File: config.mk
export PLATFORM = ihp-sg13g2
export DESIGN_NAME = mdio_arbiter
export DESIGN_NICKNAME = d
export VERILOG_FILES = /design/src/rtl/mdio_arbiter.sv
export SDC_FILE = /design/constraint.sdc
export NUM_CORES = 1
export LEC_CHECK = 0
export BUFFER_PORTS_ARGS = -buffer_cell sg13g2_buf_2
export CORE_MARGIN = 25
export CORE_UTILIZATION = 44
export DETAILED_ROUTE_END_ITERATION = 10
export GPL_TIMING_DRIVEN = 0
export HOLD_SLACK_MARGIN = 0.06
export PLACE_DENSITY = 0.78
export SLEW_MARGIN = 30
export SYNTH_ARGS = -nofsm -noshare
export SYNTH_HDL_FRONTEND = slang
export SYNTH_SLANG_ARGS = --single-unit
export TNS_END_PERCENT = 10
File: constraint.sdc
create_clock -name mdc -period 1.1 [get_ports mdc]
set_input_delay 0.055 -clock mdc [delete_from_list [all_inputs] [get_ports mdc]]
set_output_delay 0.055 -clock mdc [all_outputs]
set_load 0.05 [all_outputs]
File: src/rtl/mdio_arbiter.sv
// ---------------------------------------------------------------------------
// mdio_arbiter
//
// Shares one MDIO master between two requesters. A requester raises reqN with
// a frame and is granted the master in round-robin order. The frame is
// checked, launched with a one-cycle mst_start pulse, and the transaction
// ends with a one-cycle ackN pulse (errN qualifies it) once the master reports
// mst_done or the wait times out.
//
// Handshake: reqN is a level request that the requester holds high, with
// frameN stable, until it sees ackN. ackN is a single-cycle pulse. errN is
// only meaningful while ackN is high. rdataN is valid from the ackN cycle of
// a successful read and holds until the next successful read by N. A reqN
// still high in the idle cycle after ackN counts as a new request.
//
// Ports
//   mdc          clock, rising edge
//   reset        asynchronous reset, active low
//   req0/1       transaction request per requester
//   frame0/1     MDIO frame per requester
//                (ST[31:30] OP[29:28] PHYAD[27:23] REGAD[22:18] TA[17:16] DATA[15:0])
//   gnt0/1       requester owns the master (START through RESP)
//   ack0/1       one-cycle completion pulse
//   err0/1       completion was a rejected frame or a timeout
//   rdata0/1     read data per requester
//   mst_start    one-cycle launch pulse to the master
//   mst_frame    frame presented to the master
//   mst_done     one-cycle completion pulse from the master
//   mst_rd_data  read data from the master, valid with mst_done
//   busy         high in every state except IDLE
//   state_dbg    current FSM state (0 IDLE, 1 START, 2 WAIT, 3 RESP)
// ---------------------------------------------------------------------------
module mdio_arbiter #(
    parameter int unsigned TIMEOUT = 255
) (
    input  logic        mdc,
    input  logic        reset,
    input  logic        req0,
    input  logic        req1,
    input  logic [31:0] frame0,
    input  logic [31:0] frame1,
    output logic        gnt0,
    output logic        gnt1,
    output logic        ack0,
    output logic        ack1,
    output logic        err0,
    output logic        err1,
    output logic [15:0] rdata0,
    output logic [15:0] rdata1,
    output logic        mst_start,
    output logic [31:0] mst_frame,
    input  logic        mst_done,
    input  logic [15:0] mst_rd_data,
    output logic        busy,
    output logic [1:0]  state_dbg
);

    typedef enum logic [1:0] {
        S_IDLE  = 2'd0,
        S_START = 2'd1,
        S_WAIT  = 2'd2,
        S_RESP  = 2'd3
    } state_t;

    // Counter value on the last cycle of WAIT before giving up.
    localparam logic [7:0] TIMEOUT_LAST = 8'(TIMEOUT - 1);

    state_t      state;
    state_t      state_nxt;
    logic        last;      // requester that won most recently
    logic        owner;     // requester currently being served
    logic        err_flag;  // current transaction will complete with error
    logic [7:0]  cnt;

    logic        any_req;
    logic        winner;
    logic [31:0] win_frame;
    logic        frame_ok;
    logic        timed_out;
    logic        is_read;

    // Arbitration, frame validation and next-state decode.
    always_comb begin
        any_req   = req0 | req1;
        winner    = 1'b0;
        if (req0 && req1) begin
            // Contention: whoever did not win last time goes now.
            winner = ~last;
        end else if (req1) begin
            winner = 1'b1;
        end
        win_frame = winner ? frame1 : frame0;
        frame_ok  = (win_frame[31:30] == 2'b01) &&
                    ((win_frame[29:28] == 2'b01) || (win_frame[29:28] == 2'b10));
        timed_out = (cnt == TIMEOUT_LAST);
        is_read   = (mst_frame[29:28] == 2'b10);

        state_nxt = state;
        case (state)
            S_IDLE: begin
                if (any_req) begin
                    // Bad frames skip the master and complete straight away.
                    state_nxt = frame_ok ? S_START : S_RESP;
                end
            end
            S_START: state_nxt = S_WAIT;
            S_WAIT: begin
                if (mst_done || timed_out) begin
                    state_nxt = S_RESP;
                end
            end
            S_RESP:  state_nxt = S_IDLE;
            default: state_nxt = S_IDLE;
        endcase
    end

    always_ff @(posedge mdc or negedge reset) begin
        if (!reset) begin
            state     <= S_IDLE;
            last      <= 1'b1;
            owner     <= 1'b0;
            err_flag  <= 1'b0;
            cnt       <= 8'd0;
            mst_frame <= 32'h0000_0000;
            rdata0    <= 16'h0000;
            rdata1    <= 16'h0000;
        end else begin
            state <= state_nxt;
            case (state)
                S_IDLE: begin
                    if (any_req) begin
                        owner     <= winner;
                        last      <= winner;
                        mst_frame <= win_frame;
                        err_flag  <= ~frame_ok;
                    end
                end
                S_START: begin
                    cnt <= 8'd0;
                end
                S_WAIT: begin
                    cnt <= cnt + 8'd1;
                    // mst_done takes priority over a timeout in the same cycle.
                    if (mst_done) begin
                        err_flag <= 1'b0;
                        // Written here so rdataN is already valid during ackN.
                        if (is_read) begin
                            if (owner) begin
                                rdata1 <= mst_rd_data;
                            end else begin
                                rdata0 <= mst_rd_data;
                            end
                        end
                    end else if (timed_out) begin
                        err_flag <= 1'b1;
                    end
                end
                default: ;
            endcase
        end
    end

    // Outputs decode from registered state only, so reset clears them at once.
    assign busy      = (state != S_IDLE);
    assign mst_start = (state == S_START);
    assign gnt0      = busy && !owner;
    assign gnt1      = busy && owner;
    assign ack0      = (state == S_RESP) && !owner;
    assign ack1      = (state == S_RESP) && owner;
    assign err0      = ack0 && err_flag;
    assign err1      = ack1 && err_flag;
    assign state_dbg = state;

endmodule
==> impl_metrics.yaml, run 1 <==
run_status:
  outcome: "complete, but fails checks"
  failed_checks: "fanout limit, setup timing"
clock_network:
  cts_tree: "built"
  clk_latency_ps: 330
  clk_pin_slew_ps: 40
  cts.sinks: 77
  cts_htree_levels: 4
  cts_inserted_buffers: 17
  clk_path_buf_depth: 2
  ctsRootBufferMaster: "buf_4"
worst_hold_path:
  hold_path_class: "in2async"
sta:
  slew_violations: 0
  worst_slack_ps: -44.9
  final_hold_viol_count: 0
  fanout_violations: 1
  period_minus_slack_ps: 1140
  finalSetupViolCount: 4
  clock.fmax_mhz: 873
  tightest_slew_ps: 244
  fin_skew_ps: 6.07
  rsz0062_at_grt: "true"
  relSlewSlack_pct: 90.3
  min_period_over_period_pct: 104
routing:
  metal4_length_um: 1720
  drc_errors: 0
  wl_metal3_um: 9820
  vias_per_cell: 6.06
  drt-total-wl_um: 22700
  wl_per_cell_um: 36.5
  initialDrtViolationCount: 355
  metal2_length_um: 11200
  vias: 3779
  ant_nets: 0
  firstDrtPassIters: 4
floorplanning:
  rows: 31
  io_pins: 159
  taps: 0
  die_w_um: 169
  initial_utilization_pct: 44.9
  die_h_um: 169
  die-area_mm2: 0.0285
  coreArea_mm2: 0.0138
synth:
  yosysWarnings: 1
  ys_seq_area_share_pct: 60.7
  netlist_top_cells_area: "dfrbpq_1, mux2_1, o21ai_1"
  netlist_top_cells_count: "dfrbpq_1, mux2_1, nand2_1, o21ai_1, a22oi_1"
  synth.distinct_cells: 23
  syn-num-nets: 388
  synthCells: 303
  syn_area_per_cell_um2: 20.5
  synth_largest_area_cell: "dfrbpq_1"
  synth_top_area_share_pct: 60.7
  synth.most_common_cell: "dfrbpq_1"
  synth_ff_type: "dfrbpq_1"
  synth_area_mm2: 0.00622
  synth-seq-cells: 77
run:
  maxCapViolCount: 0
worst_setup_path:
  worstSetupStartpointType: "register"
  critPathCapture: "busy"
  r2r_setup_slack_ps: -20
  worstSetupPathDepth: 7
  r2r_cells: 9
  crit_slowest_cell: "dfrbpq_2"
  slowest_delay_ps: 200
  r2r-start: "state_dbg[0]"
  crit_start: "state_dbg[0]"
  worstReg2RegEnd: "mst_frame[3]"
  required_ps: 1040
  cp_max_fo: 6
  cp-end-kind: "output pin"
  worstPathArrival_ps: 1090
  crit_buf_inv: 6
  critPathMostFrequentCell: "buf_16"
  critPathKind: "reg2out"
  path_cells: "buf_8 > buf_16 > nor2_2 > inv_2 > buf_8 > buf_16 > buf_16"
  cpLargestDelayFamily: "buffers and inverters"
global_route:
  grt-ovfl-total: 0
  grt_first_pass_wirelength_um: 32000
  grt_max_degree: 17
  grt_pass1_vias: 3891
  grt.total_usage_pct: 10.4
  grt_antenna_before_repair: 0
pwr:
  ir_drop_mv: 11.5
  p_leak_nw: 331
  powerDensity_mw_per_mm2: 1340
  p_total_mw: 14.0
layout:
  nets: 698
  final_util_pct: 75.7
  drive_gt1_share_pct: 36.9
  syn_to_final_growth_pct: 68.5
  layout.cells.non_filler: 624
  antenna_cells: 0
placement:
  placed_cells: 491
  place_hpwl_um: 14000
  dp_worst_setup_slack_ps: -459
  port_buffers: 158
  gp_congestion: 0.607
[worst reg2reg max path: cells and delay by family (launching register included)]
kind | cells | stage delay (ps)
flops | 1 | 210
simple gates | 3 | 180
compound gates | 1 | 60
buf+inv | 5 | 530
[repair_timing]
item	CTS	global route
hold endpoints to repair	69	0
setup buffers	12	10
endpoints found under the setup margin	78	68
resized for setup	62	34
hold buffers	84	0
pin swaps	6	10
[routing by layer]
layer	share of wire, %	global-route usage (%)
Metal2	49	26.2
Metal3	43	15.6
Metal4	7.5	1.09
Metal5	0	0
[kinds of logic after synthesis]
family	count (synthesis)	share of synthesized area (%)
compound gates	67	10.7
xor+xnor	3	0.700
buf+inv	30	3.94
flops	77	60.7
mux	46	13.4
simple gates	80	10.6
[stage by stage]
| step | setup TNS, ps | cell area [um2] | hold slack [ps] |
|---|---|---|---|
| floorplan | -1270 | 6220 | 152 |
| global placement | -12680 | 7660 | 253 |
| detailed placement | -16010 | 7870 | 254 |
| CTS | -40.0 | 10200 | 80.2 |
| global route | -1750 | 10500 | 83.2 |
| finish | -84.4 | 10500 | 89.4 |
[how the worst min path moves through the flow]
stage               slack [ps]  cells past startpoint            to
finish                      90                      2  state_dbg[1]
CTS                         80                      2  state_dbg[1]
global placement           250                      2     rdata0[2]
global route                80                      2  state_dbg[1]
detailed placement         250                      2     rdata0[2]
floorplan                  150                      0        cnt[0]
[layout by cell type (no fill, tap or decap), types with 2 or more instances in the layout]
cell type	n
inv_1	12
buf_4	11
nand2_2	2
nor3_2	2
buf_2	160
dfrbpq_2	4
nand4_1	4
buf_16	7
nor3_1	3
nor2_1	10
dlygate4sd3_1	83
xor2_1	3
o21ai_1	37
mux2_1	46
a22oi_1	28
nor2_2	5
dfrbpq_1	73
and2_1	2
and2_2	2
nand2_1	37
nand3b_1	2
nand3_1	5
buf_1	42
nand2b_1	3
inv_2	2
buf_8	32
[flip-flops by register name, indices dropped and copies added (netlist names)]
register	flops
rdata0	16
state_dbg	2
last	1
owner	1
err_flag	1
rdata1	16
mst_frame	32
cnt	8
[report_power, final]
group	switching, mW	internal [mW]	total [mW]
Sequential	0.533	5.55	6.09
Combinational	3.64	2.25	5.89
Clock	0.807	1.21	2.01
Total	4.98	9.01	14.0
[layout make-up]
class | instances | area, um2
flip-flops and latches | 77 | 3780
repair buffers | 294 | 3670
multi-input cells | 196 | 2250
clock inverters | 3 | 16.3
clock buffers | 27 | 464
plain buffers | 15 | 225
fillers | 518 | 3360
inverters | 12 | 74.4
(Power assumes the default switching activity.)
==> inputs of run 2 (changes only) <==
Settings changed: GPL_TIMING_DRIVEN 0 to unset.
==> impl_metrics.yaml, run 2 (synthesis gave the netlist of run 1 again) <==
run_status:
  outcome: "complete, but fails checks"
  failed_checks: "fanout limit"
placement:
  dp_worst_setup_slack_ps: 17.0
  gp_congestion: 0.608
  place_hpwl_um: 13600
  port_buffers: 158
  placed_cells: 491
  dpl-instance-area_mm2: 0.00795
sta:
  holdWs_ps: 280
  min_period_over_period_pct: 97.8
  worst_slack_ps: 24.3
  slew_violations: 0
  fin_skew_ps: 4.01
  period_minus_slack_ps: 1080
  rsz0062_at_grt: "true"
  clock.fmax_mhz: 930
  fanout_violations: 1
  setup_tns_ps: 0
  final_hold_viol_count: 0
  tightest_slew_ps: 221
  relSlewSlack_pct: 91.2
  finalSetupViolCount: 0
layout:
  post-route-cell-area_mm2: 0.0101
  regMostFlops: "mst_frame"
  largestRegisters: "mst_frame (32), rdata0 (16), rdata1 (16)"
  layout.cells.non_filler: 614
  antenna_cells: 0
  largest_reg_flops: 32
  layout_common_cells: "buf_2, dlygate4sd3_1, dfrbpq_1, mux2_1, buf_1"
  nets: 686
  syn_to_final_growth_pct: 62.2
  drive_gt1_share_pct: 34.9
  final_util_pct: 72.9
  final_common_cell: "buf_2"
global_route:
  grt-ovfl-total: 0
  grt.total_usage_pct: 9.38
  grt_max_degree: 17
  grt_first_pass_wirelength_um: 29100
  grt_antenna_before_repair: 0
  grt_pass1_vias: 3809
pwr:
  power.switching_mw: 4.74
  ir_drop_mv: 22.7
  seq_power_share_pct: 44.9
  power_frac_clock_pct: 14.9
  powerDensity_mw_per_mm2: 1330
  switching_share_pct: 35.3
  pwr-share-comb_pct: 40.2
  p_total_mw: 13.4
  internal_power_mw: 8.71
  p_leak_nw: 341
worst_hold_path:
  hp-start: "mst_rd_data[2]"
  min_to: "rdata1[2]"
  hold_path_class: "in2reg"
  holdPathStages: 3
floorplanning:
  die_w_um: 169
  initial_utilization_pct: 44.9
  coreArea_mm2: 0.0138
  taps: 0
  io_pins: 159
  die_h_um: 169
  die-area_mm2: 0.0285
  rows: 31
worst_setup_path:
  r2r-start: "state_dbg[0]"
  path_cells: "dlygate4sd3_1 > buf_2 > xor2_1 > nand3b_1 > dlygate4sd3_1 > nor2_1 > a221oi_1"
  worstPathArrival_ps: 1280
  critPathMostFrequentCell: "dlygate4sd3_1"
  critPathKind: "in2reg"
  cp_max_fo: 2
  slowest_delay_ps: 420
  crit_slowest_cell: "dlygate4sd3_1"
  r2r_cells: 5
  cp-end-kind: "register"
  crit_buf_inv: 3
  worstReg2RegEnd: "rdata0[13]"
  worstSetupPathDepth: 7
  r2r_setup_slack_ps: 30
  required_ps: 1300
  worstSetupStartpointType: "input pin"
  cpLargestDelayFamily: "buffers and inverters"
clock_network:
  clk_latency_ps: 330
  ctsRootBufferMaster: "buf_4"
  cts.sinks: 77
  clk_pin_slew_ps: 40
  cts_tree: "built"
  clk_path_buf_depth: 2
  cts_htree_levels: 4
  cts_inserted_buffers: 17
routing:
  wl_per_cell_um: 32.9
  drt-total-wl_um: 20200
  ant_nets: 0
  drc_errors: 0
  firstDrtPassIters: 4
  vias: 3586
  vias_per_cell: 5.84
  initialDrtViolationCount: 216
run:
  maxCapViolCount: 0
==> run 2: worst reg2reg max path: stages, from the launching register on <==
cell and delay, ps:
dfrbpq_2 200, inv_4 30, nand4_1 180, nor3_2 160, buf_1 190, mux2_1 200
==> run 2: power groups by stage <==
stage | combinational (mW) | sequential (mW) | clock, mW
2_1_floorplan | 1.42 | 7.78 | 0
3_3_place_gp | 4.76 | 6.02 | 0
3_5_place_dp | 4.85 | 6.06 | 0
4_1_cts | 5.20 | 6.03 | 2.02
5_1_grt | 5.69 | 6.15 | 2.14
6_report | 5.40 | 6.04 | 2.00
==> run 2: layout make-up <==
class                      instances  area, um2
inverter                          12       81.6
clock inverter                     3       16.3
fill                             565       3750
multi-input combinational        196       2230
clock buffer                      29        479
sequential                        77       3780
timing repair buffer             297       3510
==> run 2: what timing repair did <==
item	in CTS	in global routing
pin swaps	0	8
setup buffers	1	5
resized for setup	24	16
setup endpoints to repair	8	31
hold endpoints to repair	71	0
hold buffers	85	0
==> run 2: routing by layer <==
layer	up-vias	share of wire, %	routed length (um)	track usage, %
Metal5	-	0.36	73	0.112
Metal2	1690	48	9620	21.8
Metal1	1743	-	-	-
Metal3	149	47	9390	15.3
Metal4	4	5.4	1090	1.07
==> run 2: worst max-delay path by stage <==
stage	startpoint	endpoint	slack (ps)
floorplan	mst_frame[29]	rdata0[10]	-70
global placement	state_dbg[0]	rdata1[9]	40
detailed placement	state_dbg[0]	rdata1[9]	20
CTS	state_dbg[1]	err0	-10
global route	state_dbg[0]	err1	-40
finish	frame0[29]	err_flag	20
==> inputs of run 3 (changes only) <==
Settings changed: RECOVER_POWER set to 50.
==> impl_metrics.yaml, run 3 (synthesis gave the netlist of run 1 again) <==
run_status:
  outcome: "complete, but fails checks"
  failed_checks: "fanout limit"
clock_network:
  cts_inserted_buffers: 17
  cts_htree_levels: 4
  cts_tree: "built"
  ctsRootBufferMaster: "buf_4"
  clk_path_buf_depth: 2
  cts.sinks: 77
  clk_pin_slew_ps: 40
  clk_latency_ps: 330
floorplanning:
  coreArea_mm2: 0.0138
  io_pins: 159
  die-area_mm2: 0.0285
  rows: 31
  taps: 0
  die_h_um: 169
  die_w_um: 169
  initial_utilization_pct: 44.9
worst_hold_path:
  hold_path_class: "reg2reg"
  holdPathStages: 2
  hp-start: "mst_frame[11]"
  min_to: "mst_frame[11]"
sta:
  min_period_over_period_pct: 97.7
  tightest_slew_ps: 250
  rsz0062_at_grt: "true"
  finalSetupViolCount: 0
  slew_violations: 0
  final_hold_viol_count: 0
  fin_skew_ps: 4.67
  clock.fmax_mhz: 931
  relSlewSlack_pct: 90.0
  fanout_violations: 1
  period_minus_slack_ps: 1070
layout:
  post-route-cell-area_mm2: 0.00998
  antenna_cells: 0
  final_util_pct: 72.1
  syn_to_final_growth_pct: 60.4
  largestRegisters: "mst_frame (32), rdata0 (16), rdata1 (16)"
  multi_input_area_mm2: 0.00223
  fill_cells: 589
  nets: 686
  regArea_mm2: 0.00378
  regMostFlops: "mst_frame"
  drive_gt1_share_pct: 29.2
  largest_reg_flops: 32
  final_common_cell: "buf_2"
  layout_common_cells: "buf_2, dlygate4sd3_1, buf_1, dfrbpq_1, mux2_1"
routing:
  vias_per_cell: 5.81
  drc_errors: 0
  wl_per_cell_um: 32.7
  initialDrtViolationCount: 199
  drt-total-wl_um: 20100
  vias: 3566
  firstDrtPassIters: 5
  ant_nets: 0
placement:
  place_hpwl_um: 13600
  gp_congestion: 0.608
  dpl-instance-area_mm2: 0.00795
  port_buffers: 158
worst_setup_path:
  r2r-start: "state_dbg[0]"
  worstPathArrival_ps: 1280
  critPathKind: "in2reg"
  cp-end-kind: "register"
  worstSetupStartpointType: "input pin"
  required_ps: 1300
  worstReg2RegEnd: "rdata0[13]"
  cp_max_fo: 2
  r2r_cells: 5
  r2r_setup_slack_ps: 30
pwr:
  powerDensity_mw_per_mm2: 1330
  ir_drop_mv: 20.3
  p_leak_nw: 341
global_route:
  grt_pass1_vias: 3809
  grt.total_usage_pct: 9.38
  grt_max_degree: 17
  grt_first_pass_wirelength_um: 29100
  grt_antenna_before_repair: 0
  grt-ovfl-total: 0
run:
  maxCapViolCount: 0
[run 3: what timing repair did]
item	in CTS	in global routing
hold buffers	85	0
setup endpoints to repair	8	31
setup buffers	1	5
pin swaps	0	8
endpoints found under the hold margin	71	0
gates resized for setup	24	16
[run 3: stage by stage]
stage	hold slack (ps)	setup TNS (ps)	power (mW)	setup slack, ps	instances
floorplan	152	-1270	9.20	-70.2	303
global placement	254	0	10.8	36.2	491
detailed placement	256	0	10.9	17.0	491
CTS	266	-39.6	13.3	-13.3	609
global route	268	-384	13.9	-41.3	614
finish	280	0	13.3	25.5	614
[run 3: cell type report]
| type | count | share of cell area (%) |
|---|---|---|
| Inverter | 12 | 0.818 |
| Sequential cell | 77 | 37.9 |
| Clock inverter | 3 | 0.164 |
| Multi-Input combinational cell | 196 | 22.3 |
| Timing Repair Buffer | 297 | 34.0 |
| Clock buffer | 29 | 4.80 |
[run 3: worst max-delay path: stages]
cell	delay, ps
dlygate4sd3_1	370
buf_2	90
xor2_1	110
nand3b_1	120
dlygate4sd3_1	410
nor2_1	70
a221oi_1	50
[run 3: report_power, final]
part / internal, mW / switching [mW]
logic: 1.82 / 3.47
registers: 5.55 / 0.485
clock network: 1.23 / 0.769
total: 8.59 / 4.72
[run 3: worst max path at each step]
stage,cells after the start,to,slack [ps],startpoint
after CTS,4,err0,-10,state_dbg[1]
after floorplan,4,rdata0[10],-70,mst_frame[29]
after detailed placement,5,rdata1[9],20,state_dbg[0]
final,7,err_flag,30,frame0[29]
after global routing,4,err1,-40,state_dbg[0]
after global placement,5,rdata1[9],40,state_dbg[0]
[run 3: per-layer routing]
metal / vias to the layer above / wire length, um / track usage, %
Metal1: 1740 / - / -
Metal2: 1651 / 9460 / 21.8
Metal3: 169 / 9310 / 15.3
Metal4: 6 / 1190 / 1.07
Metal5: - / 103 / 0.112
